<file path="src/rtl/fetch_unit_if.sv">
// Fetch-stage bus: decode-side control, instruction-memory port and decode outputs.
// master = fetch_unit, slave = the surrounding pipeline / memory.
interface fetch_unit_if;
    logic        stall;
    logic        redirect;
    logic [15:0] redirectPC;
    logic        halt;
    logic        imemRd;
    logic [15:0] imemAddr;
    logic [15:0] imemData;
    logic        imemDone;
    logic        imemErr;
    logic [15:0] instr;
    logic [15:0] PC;
    logic        valid;
    logic        err;

    modport master (
        input  stall, redirect, redirectPC, halt,
        input  imemData, imemDone, imemErr,
        output imemRd, imemAddr,
        output instr, PC, valid, err
    );

    modport slave (
        output stall, redirect, redirectPC, halt,
        output imemData, imemDone, imemErr,
        input  imemRd, imemAddr,
        input  instr, PC, valid, err
    );
endinterface

</file>
<file path="src/rtl/fetch_unit.sv">
// Instruction fetch: PC, single-outstanding imem requests, HOLD buffer, NOP injection.
// Optional FETCH_HALT_DETECT_EN: a delivered opcode-0 word stops issue until rst/redirect.
module fetch_unit #(
    parameter logic [15:0] RESET_PC = 16'h0000
) (
    input  logic         clk,
    input  logic         rst,
    fetch_unit_if.master bus
);

    typedef enum logic [1:0] {
        IDLE,
        WAIT,
        HOLD,
        SQUASH
    } state_t;

    localparam logic [15:0] NOP = 16'h0800;

    state_t      state_q;
    logic [15:0] pc_q;
    logic [15:0] instr_q;
    logic [15:0] pc_out_q;
    logic        valid_q;
    logic [15:0] buf_instr_q;
    logic [15:0] buf_pc_q;
    logic        err_q;

    logic        dlv_mem;
    logic        dlv_buf;
    logic        halt_eff;
    logic        issue;

`ifdef FETCH_HALT_DETECT_EN
    logic        halt_seen_q;
    logic [15:0] dlv_instr;
    logic        dlv_halt;
`endif

    // Delivery and issue decisions for the current cycle.
    always_comb begin
        dlv_mem = (state_q == WAIT) && bus.imemDone && !bus.stall;
        dlv_buf = (state_q == HOLD) && !bus.stall;
`ifdef FETCH_HALT_DETECT_EN
        dlv_instr = (state_q == HOLD) ? buf_instr_q : bus.imemData;
        dlv_halt  = (dlv_mem || dlv_buf) && (dlv_instr[15:11] == 5'b00000);
        halt_eff  = bus.halt || halt_seen_q || dlv_halt;
`else
        halt_eff  = bus.halt;
`endif
        issue = !rst && !halt_eff && !bus.redirect &&
                ((state_q == IDLE) ||
                 ((state_q == WAIT) && bus.imemDone && !bus.stall) ||
                 dlv_buf);
    end

    assign bus.imemRd   = issue;
    assign bus.imemAddr = pc_q;
    assign bus.instr    = instr_q;
    assign bus.PC       = pc_out_q;
    assign bus.valid    = valid_q;
    assign bus.err      = err_q;

    // Fetch FSM, PC, output register, HOLD buffer and sticky error.
    // While in WAIT, pc_q already equals the outstanding fetch address + 2.
    always_ff @(posedge clk) begin
        if (rst) begin
            state_q     <= IDLE;
            pc_q        <= RESET_PC;
            instr_q     <= NOP;
            pc_out_q    <= 16'h0000;
            valid_q     <= 1'b0;
            buf_instr_q <= NOP;
            buf_pc_q    <= 16'h0000;
            err_q       <= 1'b0;
`ifdef FETCH_HALT_DETECT_EN
            halt_seen_q <= 1'b0;
`endif
        end else begin
            if (bus.imemDone &&
                ((state_q == IDLE) || (state_q == HOLD) || bus.imemErr))
                err_q <= 1'b1;

            if (bus.redirect) begin
                pc_q        <= bus.redirectPC;
                instr_q     <= NOP;
                pc_out_q    <= 16'h0000;
                valid_q     <= 1'b0;
                buf_instr_q <= NOP;
                buf_pc_q    <= 16'h0000;
                if (((state_q == WAIT) || (state_q == SQUASH)) && !bus.imemDone)
                    state_q <= SQUASH;
                else
                    state_q <= IDLE;
`ifdef FETCH_HALT_DETECT_EN
                halt_seen_q <= 1'b0;
`endif
            end else begin
                if (issue)
                    pc_q <= pc_q + 16'd2;

                unique case (state_q)
                    IDLE: begin
                        if (!bus.stall) begin
                            instr_q  <= NOP;
                            pc_out_q <= 16'h0000;
                            valid_q  <= 1'b0;
                        end
                        if (issue)
                            state_q <= WAIT;
                    end
                    WAIT: begin
                        if (dlv_mem) begin
                            instr_q  <= bus.imemData;
                            pc_out_q <= pc_q;
                            valid_q  <= 1'b1;
                            state_q  <= issue ? WAIT : IDLE;
                        end else if (bus.imemDone) begin
                            buf_instr_q <= bus.imemData;
                            buf_pc_q    <= pc_q;
                            state_q     <= HOLD;
                        end else if (!bus.stall) begin
                            instr_q  <= NOP;
                            pc_out_q <= 16'h0000;
                            valid_q  <= 1'b0;
                        end
                    end
                    HOLD: begin
                        if (dlv_buf) begin
                            instr_q  <= buf_instr_q;
                            pc_out_q <= buf_pc_q;
                            valid_q  <= 1'b1;
                            state_q  <= issue ? WAIT : IDLE;
                        end
                    end
                    SQUASH: begin
                        if (!bus.stall) begin
                            instr_q  <= NOP;
                            pc_out_q <= 16'h0000;
                            valid_q  <= 1'b0;
                        end
                        if (bus.imemDone)
                            state_q <= IDLE;
                    end
                    default: state_q <= IDLE;
                endcase

`ifdef FETCH_HALT_DETECT_EN
                if (dlv_halt)
                    halt_seen_q <= 1'b1;
`endif
            end
        end
    end

endmodule

</file>
<file path="src/flat_wrapper.sv">
// flat-port wrapper written by rule: the top's interface ports become plain ports
module fetch_unit_flat 
#(
    parameter logic [15:0] RESET_PC = 16'h0000
)
  (clk, rst, bus_stall, bus_redirect, bus_redirectPC, bus_halt, bus_imemData, bus_imemDone, bus_imemErr, bus_imemRd, bus_imemAddr, bus_instr, bus_PC, bus_valid, bus_err);
  fetch_unit_if bus_i ();
  input  logic clk;
  input  logic rst;
  input wire logic [$bits(bus_i.stall)-1:0] bus_stall;
  input wire logic [$bits(bus_i.redirect)-1:0] bus_redirect;
  input wire logic [$bits(bus_i.redirectPC)-1:0] bus_redirectPC;
  input wire logic [$bits(bus_i.halt)-1:0] bus_halt;
  input wire logic [$bits(bus_i.imemData)-1:0] bus_imemData;
  input wire logic [$bits(bus_i.imemDone)-1:0] bus_imemDone;
  input wire logic [$bits(bus_i.imemErr)-1:0] bus_imemErr;
  output wire logic [$bits(bus_i.imemRd)-1:0] bus_imemRd;
  output wire logic [$bits(bus_i.imemAddr)-1:0] bus_imemAddr;
  output wire logic [$bits(bus_i.instr)-1:0] bus_instr;
  output wire logic [$bits(bus_i.PC)-1:0] bus_PC;
  output wire logic [$bits(bus_i.valid)-1:0] bus_valid;
  output wire logic [$bits(bus_i.err)-1:0] bus_err;
  assign bus_i.stall = bus_stall;
  assign bus_i.redirect = bus_redirect;
  assign bus_i.redirectPC = bus_redirectPC;
  assign bus_i.halt = bus_halt;
  assign bus_i.imemData = bus_imemData;
  assign bus_i.imemDone = bus_imemDone;
  assign bus_i.imemErr = bus_imemErr;
  assign bus_imemRd = bus_i.imemRd;
  assign bus_imemAddr = bus_i.imemAddr;
  assign bus_instr = bus_i.instr;
  assign bus_PC = bus_i.PC;
  assign bus_valid = bus_i.valid;
  assign bus_err = bus_i.err;
  fetch_unit #(.RESET_PC(RESET_PC)) u_core (.clk(clk), .rst(rst), .bus(bus_i));
endmodule
</file>
<file path="config.mk">
export PLATFORM = asap7
export DESIGN_NAME = fetch_unit_flat
export DESIGN_NICKNAME = d
export VERILOG_FILES = /design/src/rtl/fetch_unit_if.sv /design/src/rtl/fetch_unit.sv /design/src/flat_wrapper.sv
export SDC_FILE = /design/constraint.sdc
export NUM_CORES = 1
export LEC_CHECK = 0
export BUFFER_PORTS_ARGS = -buffer_cell BUFx4_ASAP7_75t_R
export CELL_PAD_IN_SITES_DETAIL_PLACEMENT = 1
export CELL_PAD_IN_SITES_GLOBAL_PLACEMENT = 2
export CORE_MARGIN = 1
export CORE_UTILIZATION = 39
export CORNER = BC
export CTS_CLUSTER_SIZE = 14
export DETAILED_ROUTE_END_ITERATION = 6
export HOLD_SLACK_MARGIN = 10.0
export PLACE_DENSITY_LB_ADDON = 0.1
export SETUP_SLACK_MARGIN = 5.0
export SLEW_MARGIN = 10
export SYNTH_ARGS = -nofsm -noshare
export SYNTH_HDL_FRONTEND = slang
export SYNTH_SLANG_ARGS = --single-unit
export TNS_END_PERCENT = 1
</file>
<file path="constraint.sdc">
# times in ps, capacitances in fF
create_clock -name clk -period 380 [get_ports clk]
set_input_delay 0 -clock clk [delete_from_list [all_inputs] [get_ports clk]]
set_output_delay 0 -clock clk [all_outputs]
set_load 2 [all_outputs]
</file>
==> results summary, run 1 <==
Each instance of the synthesized netlist takes up on average 0.1279 µm². The number of antenna cells inserted is 0. The static leakage power is 48.94 nW.

The number of placed I/O pins is 90. TritonCTS built the clock tree. The effective utilization at floorplan is 0.4002. The average wire per standard cell is 1.992 µm. The maximum number of pins on one net before global-route repair came out at between 60 and 70. Across the routed clock network, the largest skew measured is between 3 and 4 ps. The startpoint identified for the worst register-to-register timing path is u_core.state_q[1]$_SDFFE_PP0P_.

The count of nets after finishing is 697. The maximum clock path buffer count is 2. The max-capacitance violation count is 0. The insertion delay to the later sink of the worst-skew pair is 48 ps. In this run the standard cell core region covers 149.6 µm². The capture instance of the worst register-to-register path is u_core.bus.imemAddr[4]$_SDFFE_PP0P_.

The worst path needs roughly 260 ps of the cycle, external delays included. The number of failing hold endpoints at the final stage is 0. In this run the vertical extent of the chip is between 10 and 15 µm. The count of nets left with antenna violations once routing finished came out at 0.

The peak per-stage delay on the critical path came out at 51 ps. The worst-path maximum fanout came out at 18. The worst hold path class is input port to flip-flop. The violation count after the first detailed-route iteration is 91. The actual slew at the worst max-slew pin is approximately 190 ps. The number of buffers inserted during clock tree synthesis is 9.

The top cell types in the final layout, fill and taps aside, are BUFx2, BUFx4, DFFHQNx1, INVx1, AO22x1. Clock-pin slew was measured on the worst setup and hold paths at 19 ps. Leaving out fill and tap cells, the most frequent cell in the layout is BUFx2. CTS built an H-tree with a depth of 3. The total wire length came out at 1496 µm. The master of the slowest instance on the critical path is INVx1. Setup violations remaining at the end of the flow were counted as 0. The initialized floorplan defines 45 standard-cell rows. The number of warnings issued by yosys is 1. The signed area change from the synthesized netlist to the final layout came out at 32.66%.

Traced cell by cell, the critical path runs through NAND2x1 > NOR2x1 > OAI21x1 > INVx1 > BUFx4. The number of global-route vias before repair came to 4832. The summed negative setup slack over all endpoints is 0 ps. The count of cell types in the netlist came out at 31. The total M3 wirelength after detailed routing came out at 677 µm. Counting the fill cells in the layout gives between 1000 and 1500. The synthesized netlist cell count is 468. In the final layout, the share of cells above drive strength 1 is 0.4932. The global routing usage summed across all routing layers came out at 0.08766.

The first-pass GRT wire length is 2339 µm. The congestion estimate from routability-driven global placement came to 0.5224. The synthesized net count is ~500. The horizontal die dimension is roughly 14 µm. For this run, the top clock speed supported by timing is approximately 3800 MHz. The number of DRC violations after detailed routing came out at 0. The number of gates resized after cts came out at 0. The pre-antenna-repair detailed-routing pass consisted of 3 iterations.

The number of pins exceeding their max-slew limit in the final report came out at 0. Headroom to the max-slew limit came out at 0.4174. The critical path is of the flip-flop to output pin type.

Buffers placed on the I/O ports in this run total 89. The synthesized netlist occupies a cell area of around 60 µm². The ratio of total power to cell area is approximately 8300 nW/µm². The worst hold path begins at bus_redirectPC[0]. For hold timing, the worst endpoint is u_core.bus.imemAddr[0]$_SDFFE_PP0P_. The worst setup path is captured at an output pin. The number of cells on the worst reg-to-reg path is 8. The per-cell via count in the routed design came out at between 6 and 7. The fraction of the yosys area taken by sequential cells is 0.4092. For this run the aggregate overflow at the end of global routing stands at 0.

The register-to-register path setup slack came out at 122 ps. STA classifies the critical path startpoint as a flip-flop. The buffer type at the clock tree root is BUFx4. The number of flip-flops and latches in the synthesized netlist came out at 84.

Setup repair after global routing left no endpoint under its margin. The data arrival at the endpoint of the critical path came out at 265 ps. The instance count along the most critical hold path is 5.

The run finished with clean final reports. The via total after detailed routing is 5028. Dividing the final minimum period by the clock period gives 0.6963. STA puts the critical path data required time at 380 ps. The HPWL reported at the end of detailed placement is ~950 µm. The die covers 207.0 µm².

For this run, the share of the core covered by cells in the final layout is 0.5309. In the final routing, the length of wire on M2 measures about 670 µm. Across the VDD grid, the largest voltage drop is 2437 µV.

The routed design uses 100 µm of M4 wire. The clock sink count came out at 84.
## cell type report
class | count | area (µm²) | share of cell area
multi-input combinational | 266 | 28.78 | 0.3624
sequential | 84 | 24.49 | 0.3084
inverter | 77 | 3.368 | 0.04241
clock buffer | 13 | 1.385 | 0.01744
clock inverter | 1 | 0.07290 | 0.0009179
tap | 90 | 2.624 | 0.03305
timing repair buffer | 220 | 18.69 | 0.2354
## sequential cells by signal, indices dropped and copies added (netlist names)
| name | flops |
|---|---|
| u_core.bus.valid | 1 |
| u_core.bus.PC | 16 |
| u_core.buf_pc_q | 16 |
| u_core.buf_instr_q | 16 |
| u_core.bus.imemAddr | 16 |
| u_core.bus.instr | 16 |
| u_core.state_q | 2 |
| u_core.bus.err | 1 |
## cells in the mapped netlist
library cell | number | share of area
BUFx2 | 34 | 0.041
INVx1 | 77 | 0.056
AOI221x1 | 1 | 0.0034
AO21x2 | 1 | 0.0017
NOR2x1 | 17 | 0.025
DFFHQNx1 | 84 | 0.41
XNOR2x2 | 1 | 0.0027
AOI211x1 | 1 | 0.0029
OR4x2 | 2 | 0.0039
BUFx4f | 1 | 0.0019
AND4x1 | 1 | 0.0017
AO32x1 | 29 | 0.057
OR2x2 | 7 | 0.010
AO22x2 | 1 | 0.0024
OAI22x1 | 16 | 0.039
NAND2x2 | 1 | 0.0024
AO22x1 | 38 | 0.083
OA211x2 | 36 | 0.070
OR2x4 | 1 | 0.0019
OA21x2 | 5 | 0.0085
NAND2x1 | 37 | 0.054
OR3x1 | 13 | 0.019
AND2x2 | 36 | 0.053
AOI21x1 | 1 | 0.0019
OR4x1 | 2 | 0.0034
BUFx3 | 4 | 0.0058
BUFx6f | 2 | 0.0049
AO21x1 | 10 | 0.015
OAI21x1 | 6 | 0.012
AO221x1 | 2 | 0.0049
NOR3x1 | 1 | 0.0027
## repair_timing
| action | in CTS | in global routing |
|---|---|---|
| endpoints found under the hold margin | 67 | 1 |
| setup buffers | 0 | 0 |
| endpoints found under the setup margin | 0 | 0 |
| hold buffers | 126 | 1 |
## power by group
part           switching, mW  leakage [nW]  internal, mW
Sequential            0.0115          13.7         0.340
Clock                  0.112          1.08        0.0833
Combinational         0.0473          34.1        0.0612
## worst max-delay path: cells and delay by family, from the launching register on
family          cells  cell delay (ps)
compound gates      1               33
buf+inv             2               90
flops               1               50
simple gates        2               38
## worst max-delay path by stage
stage                                   startpoint                             end  cells after the start
detailed placement  u_core.state_q[0]$_SDFFE_PP0P_   u_core.bus.PC[9]$_SDFFE_PP0P_                      5
global placement    u_core.state_q[0]$_SDFFE_PP0P_  u_core.bus.PC[10]$_SDFFE_PP0P_                      5
floorplan           u_core.state_q[1]$_SDFFE_PP0P_  u_core.bus.PC[11]$_SDFFE_PP0P_                      7
CTS                 u_core.state_q[1]$_SDFFE_PP0P_                      bus_imemRd                      5
global route        u_core.state_q[1]$_SDFFE_PP0P_                      bus_imemRd                      5
finish              u_core.state_q[1]$_SDFFE_PP0P_                      bus_imemRd                      5
## metal layers
| metal | part of all wire | vias to the layer above | global-route usage |
|---|---|---|---|
| M6 | 0 | 0 | 0 |
| M7 | 0 | - | 0 |
| M2 | 0.44 | 2730 | 0.2087 |
| M1 | - | 1994 | - |
| M4 | 0.067 | 58 | 0.02293 |
| M3 | 0.45 | 246 | 0.1656 |
| M5 | 0.035 | 0 | 0.03139 |
## logic make-up after synthesis
kind of cell	count (synthesis)	share of synthesized area
AND/OR/NAND/NOR	118	0.1768
AO/OA/AOI/OAI	147	0.3010
XOR/XNOR	1	0.002679
buffers and inverters	118	0.1103
flip-flops	84	0.4092
## stage by stage
stage | power (mW) | setup WS, ps | hold slack [ps] | area [µm²] | instances
global placement | 0.4456 | 144.4 | 20.11 | 68.70 | 610
global route | 0.6720 | 101.1 | 10.75 | 79.42 | 751
detailed placement | 0.4463 | 141.8 | 20.39 | 68.70 | 610
CTS | 0.6588 | 114.6 | 9.062 | 79.34 | 750
floorplan | 0.4184 | 190.5 | 2.298 | 59.87 | 468
finish | 0.6561 | 115.4 | 13.40 | 79.42 | 751
Note: power is estimated with default switching activity, not from simulation.
==> inputs of run 2 (changes only) <==
ABC_AREA = 1   (was default)
CORE_UTILIZATION = 32   (was 39)
clock period = 240 ps   (was 380 ps; I/O delays follow)
==> run 2 against run 1 <==
  * Final cell count rose by 20%
  * Sequential share of layout area fell by 3.7 points
  * Critical endpoint is now u_core.bus.imemAddr[11]$_SDFFE_PP0P_
  * Combinational power rose to 2.6 times the previous value
  * Clock skew rose by 0.39 ps
==> results summary, run 2 <==
The number of buffers inserted during clock tree synthesis came out at 9 (unchanged). The complex-gate fraction of the synthesized area came to 0.3142 (+0.01321). The final design area excluding fillers came out at 90.22 µm² (+14%). The static leakage power is 58.97 nW (+21%).

The classification of the worst setup path is flip-flop to flip-flop. The number of cells on the worst reg-to-reg path came out at 7 (-1). The number of flip-flops and latches in the synthesized netlist came out at 84 (unchanged).

Following the worst setup path forward leads to its endpoint at u_core.bus.imemAddr[11]$_SDFFE_PP0P_. The register-to-register path setup slack came out at 14 ps (-108 ps). The data arrival at the endpoint of the critical path came out at 262 ps (-2 ps).

The most critical setup path has its startpoint at u_core.state_q[1]$_SDFFE_PP0P_. The number of pins exceeding their max-slew limit in the final report came out at 0 (unchanged). The instance area after placement is 78.05 µm² (+14%). The average wire per standard cell is 1.783 µm (-11%).

The per-cell via count in the routed design came out at 5.880 (-12%). The fraction of the mapped netlist area in adder cells came to 0 (unchanged). The data required time at the worst endpoint is 276 ps (-104 ps). The largest total area in the synthesized netlist belongs to DFFHQNx1.

The post-place setup slack came out at 28.86 ps (-112.9 ps). In this run the worst hold path is classified as input port to flip-flop. The worst-path maximum fanout came out at 11 (-7).

The row count was 53 (+18%). The vertical extent of the die came out at 16.46 µm (+14%). Leaving out fill and tap cells, the most frequent cell in the layout is BUFx2. The final clock period utilization by the worst path is 0.9408. The minimum period implied by the final worst setup slack is 225.8 ps.

The final worst slack came out at 14.20 ps (-101.2 ps). The first-pass GRT wire length is 2655 µm (+14%). The post-detailed-route count of antenna-violating nets came out at 0 (unchanged). For this run, the leading register cell type out of synthesis is DFFHQNx1.

The CTS clock-pin slew for the worst setup and hold paths is 19 ps (about the same). The number of antenna cells inserted is 0 (unchanged). The count of cell types in the netlist came to 23 (-26%). The post-synthesis instance area came out at 66.91 µm² (+12%). STA classifies the critical path startpoint as a flip-flop. The total power draw was 1.190 mW (+81%). The total wire length is 1608 µm (+7.5%). The highest clock rate is 4429 MHz. The instance count after placement with tap cells included is 743 (+22%). The commonest cells after synthesis are NAND2x1, INVx1, DFFHQNx1, OA21x2, AOI21x1.

Setup repair after global routing left no endpoint under its margin. CTS placed an instance of BUFx4 at the clock tree root. The maximum number of pins on one net before global-route repair came out at 35 (-46%).

The horizontal die dimension came out at 16.46 µm (+14%). The maximum clock skew at final layout is 3.557 ps (+0.3938 ps). In the layout the commonest cells are BUFx2, NAND2x1, BUFx4, INVx1, DFFHQNx1.

The area growth from synthesis to layout is 34.84%. The number of buffers and inverters on the critical path was 2 (unchanged). The insertion delay to the later sink of the worst-skew pair is 48 ps (about the same).

The remaining global-route overflow came out at 0 (unchanged). The final-layout worst hold slack was 15.88 ps (+2.478 ps). After synthesis, the cell types taking the most area are DFFHQNx1, NAND2x1, OA21x2. The area fraction in and, or, nand and nor cells after synthesis came out at 0.2092 (+0.03238). The number of cells on the critical path is 7 (+2). The global routing usage summed across all routing layers is 0.07732 (-0.01034). The max-capacitance violation count is 0 (unchanged). The number of non-filler instances in the completed layout came to 902 (+20%).

The effective utilization at floorplan is 0.3243 (-0.07590). The fraction of the core area covered by cells at the end of the flow came out at 0.4373 (-0.09361). The ratio of total power to cell area is 13190 nW/µm² (+60%). The worst max-slew margin expressed relative to the limit is 0.6158 (+0.1984).

The number of warnings issued by yosys is 1 (unchanged). The HPWL reported at the end of detailed placement is 1111 µm (+17%). The fraction of the yosys area taken by sequential cells came out at 0.3661 (-0.04306). The startpoint identified for the worst register-to-register timing path is u_core.state_q[1]$_SDFFE_PP0P_. The area of the placeable core is 206.3 µm² (+38%).

The final-report setup violation count is 0 (unchanged). The synthesized net count is 603 (+19%). The main combinational cell family by area after synthesis is compound AO/OA/AOI/OAI gates.

The actual slew at the worst max-slew pin is 122.9 ps (-63.48 ps). The placer's final routability congestion estimate is 0.5460 (+4.5%). Traced cell by cell, the critical path runs through NAND3x2 > OAI21x1 > AOI21x1 > BUFx3 > AOI22x1 > BUFx2 > AOI21x1. The overall die area came out at 270.9 µm² (+31%).

The number of global-route vias before repair came out at 5586 (+16%). The capture instance of the worst register-to-register path is u_core.bus.imemAddr[11]$_SDFFE_PP0P_. The maximum clock path buffer count came out at 2 (unchanged). The run finished with clean final reports. Grouping stages by cell kind, the critical path spends the most delay in compound AO/OA/AOI/OAI gates. The fill cell instance count of the final layout is 1481 (+34%). The share of the synthesized netlist area taken by xor and xnor gates came out at 0.007191 (+0.004512). The category of the worst setup path capture point is a flip-flop. The peak supply drop is 2929 µV (+20%). The cell that appears most often on the critical path is AOI21x1. The number of gates resized after cts is 0 (unchanged). The average cell area after synthesis came out at 0.1186 µm² (-7.3%). The CTS H-tree depth is 3 (unchanged). The count of nets after finishing came out at 830 (+19%). The proportion of synthesized flip-flops having asynchronous set or reset came out at 0 (unchanged). The via total after detailed routing came out at 5304 (+5.5%). The number of DRC violations after detailed routing is 0 (unchanged). The number of port buffers is 89 (unchanged). The share of post-route cells with drive strength above 1 came to 0.4397 (-0.05349). The most common cell in the synthesized netlist is NAND2x1. The summed negative setup slack over all endpoints came out at 0 ps (unchanged). The share of the synthesized area in the top cell type came out at 0.3661 (-0.04306). Among all stages on the critical path, the largest delay is contributed by DFFHQNx1.

The number of iterations in the first detailed-routing pass came to 4 (+1). The violation count after the first detailed-route iteration is 41 (-55%). The number of failing hold endpoints at the final stage came to 0 (unchanged).

The clock sink count is 84 (unchanged). TritonCTS built the clock tree. The startpoint identified for the worst hold timing path is bus_redirectPC[2]. The peak per-stage delay on the critical path is 61 ps (+10 ps). The number of placed I/O pins is 90 (unchanged). The synthesized netlist cell count is 564 (+21%).
run 2: cell count changes after synthesis, sizes merged, moves of 31 or more:
| cell | change |
|---|---|
| NAND2 | +77 |
| OA21 | +63 |
| AOI21 | +53 |
| AO22 | -39 |
| OA211 | -36 |
| AO21 | +34 |
| AND2 | -31 |
run 2: area by class of cell:
type	count	area (µm²)	share of cell area
clock buffers	14	1.575	0.01745
multi-input cells	349	35.50	0.3935
clock inverters	2	0.1750	0.001939
well taps	106	3.091	0.03426
repair buffers	248	20.91	0.2317
inverters	99	4.476	0.04961
flip-flops and latches	84	24.49	0.2715
run 2: worst min-delay path by stage:
stage                                      endpoint  depth (start not counted)  slack (ps)
3_5_place_dp   u_core.bus.imemAddr[12]$_SDFFE_PP0P_                          3          22
3_3_place_gp    u_core.bus.imemAddr[3]$_SDFFE_PP0P_                          3          22
6_report        u_core.bus.imemAddr[2]$_SDFFE_PP0P_                          7          16
5_1_grt         u_core.bus.imemAddr[6]$_SDFFE_PP0P_                          6          14
2_1_floorplan     u_core.bus.instr[11]$_SDFFE_PP1P_                          2           2
4_1_cts         u_core.bus.imemAddr[6]$_SDFFE_PP0P_                          6          12
run 2: worst reg2reg max path, stage by stage (launching register included):
cell,delay (ps)
DFFHQNx1,61
NAND3x2,29
OAI21x1,21
AOI21x1,43
BUFx3,30
AOI22x1,7
BUFx2,17
AOI21x1,8
run 2: power by group:
part	leakage (nW)	switching, mW	internal [mW]
registers	13.7	0.0135	0.546
clock network	1.35	0.192	0.158
logic	43.9	0.152	0.127
run 2: kinds of logic after synthesis:
| kind of cell | Yosys count |
|---|---|
| compound gates | 196 |
| simple gates | 150 |
| buf+inv | 131 |
| flops | 84 |
| xor+xnor | 3 |
run 2: repair_timing:
action / 4_1_cts / 5_1_grt
setup buffers: 0 / 0
hold endpoints to repair: 57 / 0
hold buffers: 143 / 0
run 2: per-layer routing:
layer,routed length [µm],global-route usage,vias to the layer above
M2,717,0.1783,2868
M7,0,0,-
M4,76,0.01972,52
M5,50,0.02380,0
M6,0,0,0
M1,-,-,2236
M3,764,0.1551,148
==> inputs of run 3 (changes only) <==
CORE_ASPECT_RATIO = 0.6   (was default)
HOLD_SLACK_MARGIN = default   (was 10.0)
==> run 3 against run 2 <==
  * Clock-buffer cell count down 1
  * Fmax up 1.0%
  * Via count up 0.30%
  * Worst setup slack better by 2.3 ps
  * Clock power up 20%
  * Critical path depth up 2
  * Final cell count down 5.3%
  * Critical endpoint is now u_core.bus.imemAddr[1]$_SDFFE_PP0P_
  * Largest cell class unchanged
==> results summary, run 3 (synthesized netlist as in run 2, its figures left out) <==
The global routing usage summed across all routing layers was 0.07984 (+0.002523). The static leakage power is 58.65 nW (-0.55%). STA classifies the critical path endpoint as a flip-flop. The via total after detailed routing came out at 5320 (+0.30%). The instance count after placement with tap cells included came to 716 (-3.6%). The post-detailed-route count of antenna-violating nets is 0 (unchanged). The worst max-slew margin expressed relative to the limit came to 0.6122 (-0.003635). The row count is 41 (-23%). The most common cell after layout, fill and taps aside is BUFx2. The worst setup path is of the flip-flop to flip-flop kind. The average wire per standard cell is 2.023 µm (+14%). The critical path goes through INVx2 > NAND3x2 > OAI21x1 > AOI21x1 > BUFx3 > AO21x1 > AOI21x1 > BUFx2 > BUFx2.

The data arrival at the endpoint of the critical path is 266 ps (+4 ps). The peak supply drop came out at 4136 µV (+41%). The clock sink count is 84 (unchanged). The violation count after the first detailed-route iteration is 31 (-24%). The maximum clock path buffer count is 2 (unchanged). The effective utilization at floorplan is 0.3244 (about the same). The summed negative setup slack over all endpoints came out at 0 ps (unchanged). The flow ran to the end, and the final reports show no timing, DRC or antenna violations. The first-pass GRT wire length is 2740 µm (+3.2%). The number of placed I/O pins is 90 (unchanged).

The number of pins exceeding their max-slew limit in the final report came out at 0 (unchanged). The register-to-register path setup slack came out at 16 ps (+2 ps). The highest clock rate is 4474 MHz (+1.0%). The worst-path maximum fanout came out at 9 (-2).

The CTS clock-pin slew for the worst setup and hold paths came to 21 ps (+2 ps). The number of port buffers came to 89 (unchanged). The total wire length came out at 1728 µm (+7.5%). The final design area excluding fillers was 88.43 µm² (-2.0%). The remaining global-route overflow came out at 0 (unchanged). The number of iterations in the first detailed-routing pass came out at 3 (-1). The final-report setup violation count came to 0 (unchanged). The number of setup buffers added after CTS came to 0 (unchanged). The max-capacitance violation count is 0 (unchanged).

The M2 wire length is 831 µm (+16%). The vertical extent of the die is 13.20 µm (-20%). The placer's final routability congestion estimate came out at 0.5383 (-1.4%). The number of antenna cells inserted is 0 (unchanged). The start of the worst register-to-register path is u_core.state_q[0]$_SDFFE_PP0P_. The number of global-route vias before repair was 5454 (-2.4%). The tree is rooted in a BUFx4. The count of nets after finishing is 806 (-2.9%). The final clock period utilization by the worst path is 0.9313 (-0.009593). The number of non-filler instances in the completed layout came to 854 (-5.3%).

The number of buffers inserted during clock tree synthesis is 9 (unchanged). The number of cells on the worst reg-to-reg path is 9 (+2). The signed area change from the synthesized netlist to the final layout is 32.16%. The hold-critical path endpoint is u_core.bus.imemAddr[8]$_SDFFE_PP0P_. The ratio of total power to cell area is 14210 nW/µm² (+7.7%). The fraction of the core area covered by cells at the end of the flow is 0.4288 (-0.008511).

The maximum number of pins on one net before global-route repair is 35 (unchanged). The launching element type of the critical path is a flip-flop. Setup repair after global routing left no endpoint under its margin.

The number of failing hold endpoints at the final stage came to 0 (unchanged). The data required time at the worst endpoint came out at 282 ps (+6 ps). The maximum clock skew at final layout is 3.454 ps (-0.1024 ps). The number of DRC violations after detailed routing is 0 (unchanged). The peak per-stage delay on the critical path came to 43 ps (-18 ps). The M4 wirelength from detailed routing came out at 98 µm (+29%).

The horizontal die dimension came to 20.67 µm (+26%). The overall die area was 272.8 µm² (+0.70%). The share of post-route cells with drive strength above 1 was 0.4236 (-0.01612). The HPWL reported at the end of detailed placement is 1201 µm (+8.1%). TritonCTS built the clock tree. The master of the slowest instance on the critical path is DFFHQNx1. The capture instance of the worst register-to-register path is u_core.bus.imemAddr[1]$_SDFFE_PP0P_. The top cell types in the final layout, fill and taps aside, are BUFx2, NAND2x1, BUFx4, INVx1, DFFHQNx1. The minimum period implied by the final worst setup slack is 223.5 ps (-2.302 ps). The total M3 wirelength after detailed routing is 749 µm (-2.0%).

In this run the most critical hold path is launched from bus_redirectPC[8]. The CTS H-tree depth came out at 3 (unchanged). The tightest min-delay check is of the input port to flip-flop type. The fill cell instance count of the final layout came out at 1418 (-4.3%).

The instance count along the most critical hold path came out at 6 (-1). The instance area after placement was 77.32 µm² (-0.93%). The per-cell via count in the routed design is 6.230 (+5.9%). The area of the placeable core is 206.2 µm² (about the same).

The total power draw is 1.257 mW (+5.6%). The insertion delay to the later sink of the worst-skew pair came out at 50 ps (about the same). The actual slew at the worst max-slew pin is 124.1 ps (+1.163 ps).
## run 3: layer usage
layer  track usage  vias up  part of all wire
M7               0        -                 0
M1               -     2188                 -
M6               0        0                 0
M2          0.1970     2899              0.48
M3          0.1457      168              0.43
M4         0.02813       65             0.057
M5         0.02066        0             0.028
## run 3: layout make-up
cell class                      count  area, µm²  share of cell area
Timing Repair Buffer              224      19.35              0.2188
Multi-Input combinational cell    349      35.50              0.4015
Tap cell                           82      2.391             0.02704
Clock buffer                       13      1.939             0.02193
Sequential cell                    84      24.51              0.2772
Inverter                           99      4.476             0.05062
Clock inverter                      3     0.2624            0.002968
## run 3: per-stage QoR
stage               hold slack (ps)  setup slack [ps]
finish                        3.070             16.50
global route                 0.7091             9.051
CTS                          0.1435             10.75
detailed placement            21.57             30.48
global placement              21.51             34.94
floorplan                     2.265             48.40
## run 3: what timing repair did
item / CTS / global route
setup endpoints to repair: 0 / 2
hold buffers: 122 / 0
hold endpoints to repair: 54 / 0
gates resized for setup: 0 / 1
## run 3: how the worst max path moves through the flow
stage                                              start                                  end  depth (start not counted)  slack (ps)
final                     u_core.state_q[0]$_SDFFE_PP0P_  u_core.bus.imemAddr[1]$_SDFFE_PP0P_                          9          16
after global routing      u_core.state_q[0]$_SDFFE_PP0P_  u_core.bus.imemAddr[1]$_SDFFE_PP0P_                          9           9
after floorplan           u_core.state_q[0]$_SDFFE_PP0P_       u_core.bus.PC[10]$_SDFFE_PP0P_                          7          48
after CTS                 u_core.state_q[1]$_SDFFE_PP0P_  u_core.bus.imemAddr[1]$_SDFFE_PP0P_                          8          11
after detailed placement  u_core.state_q[1]$_SDFFE_PP0P_        u_core.bus.PC[3]$_SDFFE_PP0P_                          6          30
after global placement    u_core.state_q[1]$_SDFFE_PP0P_        u_core.bus.PC[5]$_SDFFE_PP0P_                          6          35
## run 3: where the power goes
group	total (mW)	leakage [nW]	internal, mW	switching [mW]
Sequential	0.560	13.7	0.546	0.0135
Clock	0.421	1.88	0.219	0.202
Combinational	0.276	43.0	0.122	0.153
## run 3: critical path, delay by kind of cell (launching register included)
family / cells / cell delay [ps]
AO/OA/AOI/OAI: 4 / 85
buffers and inverters: 4 / 72
flip-flops: 1 / 43
AND/OR/NAND/NOR: 1 / 13
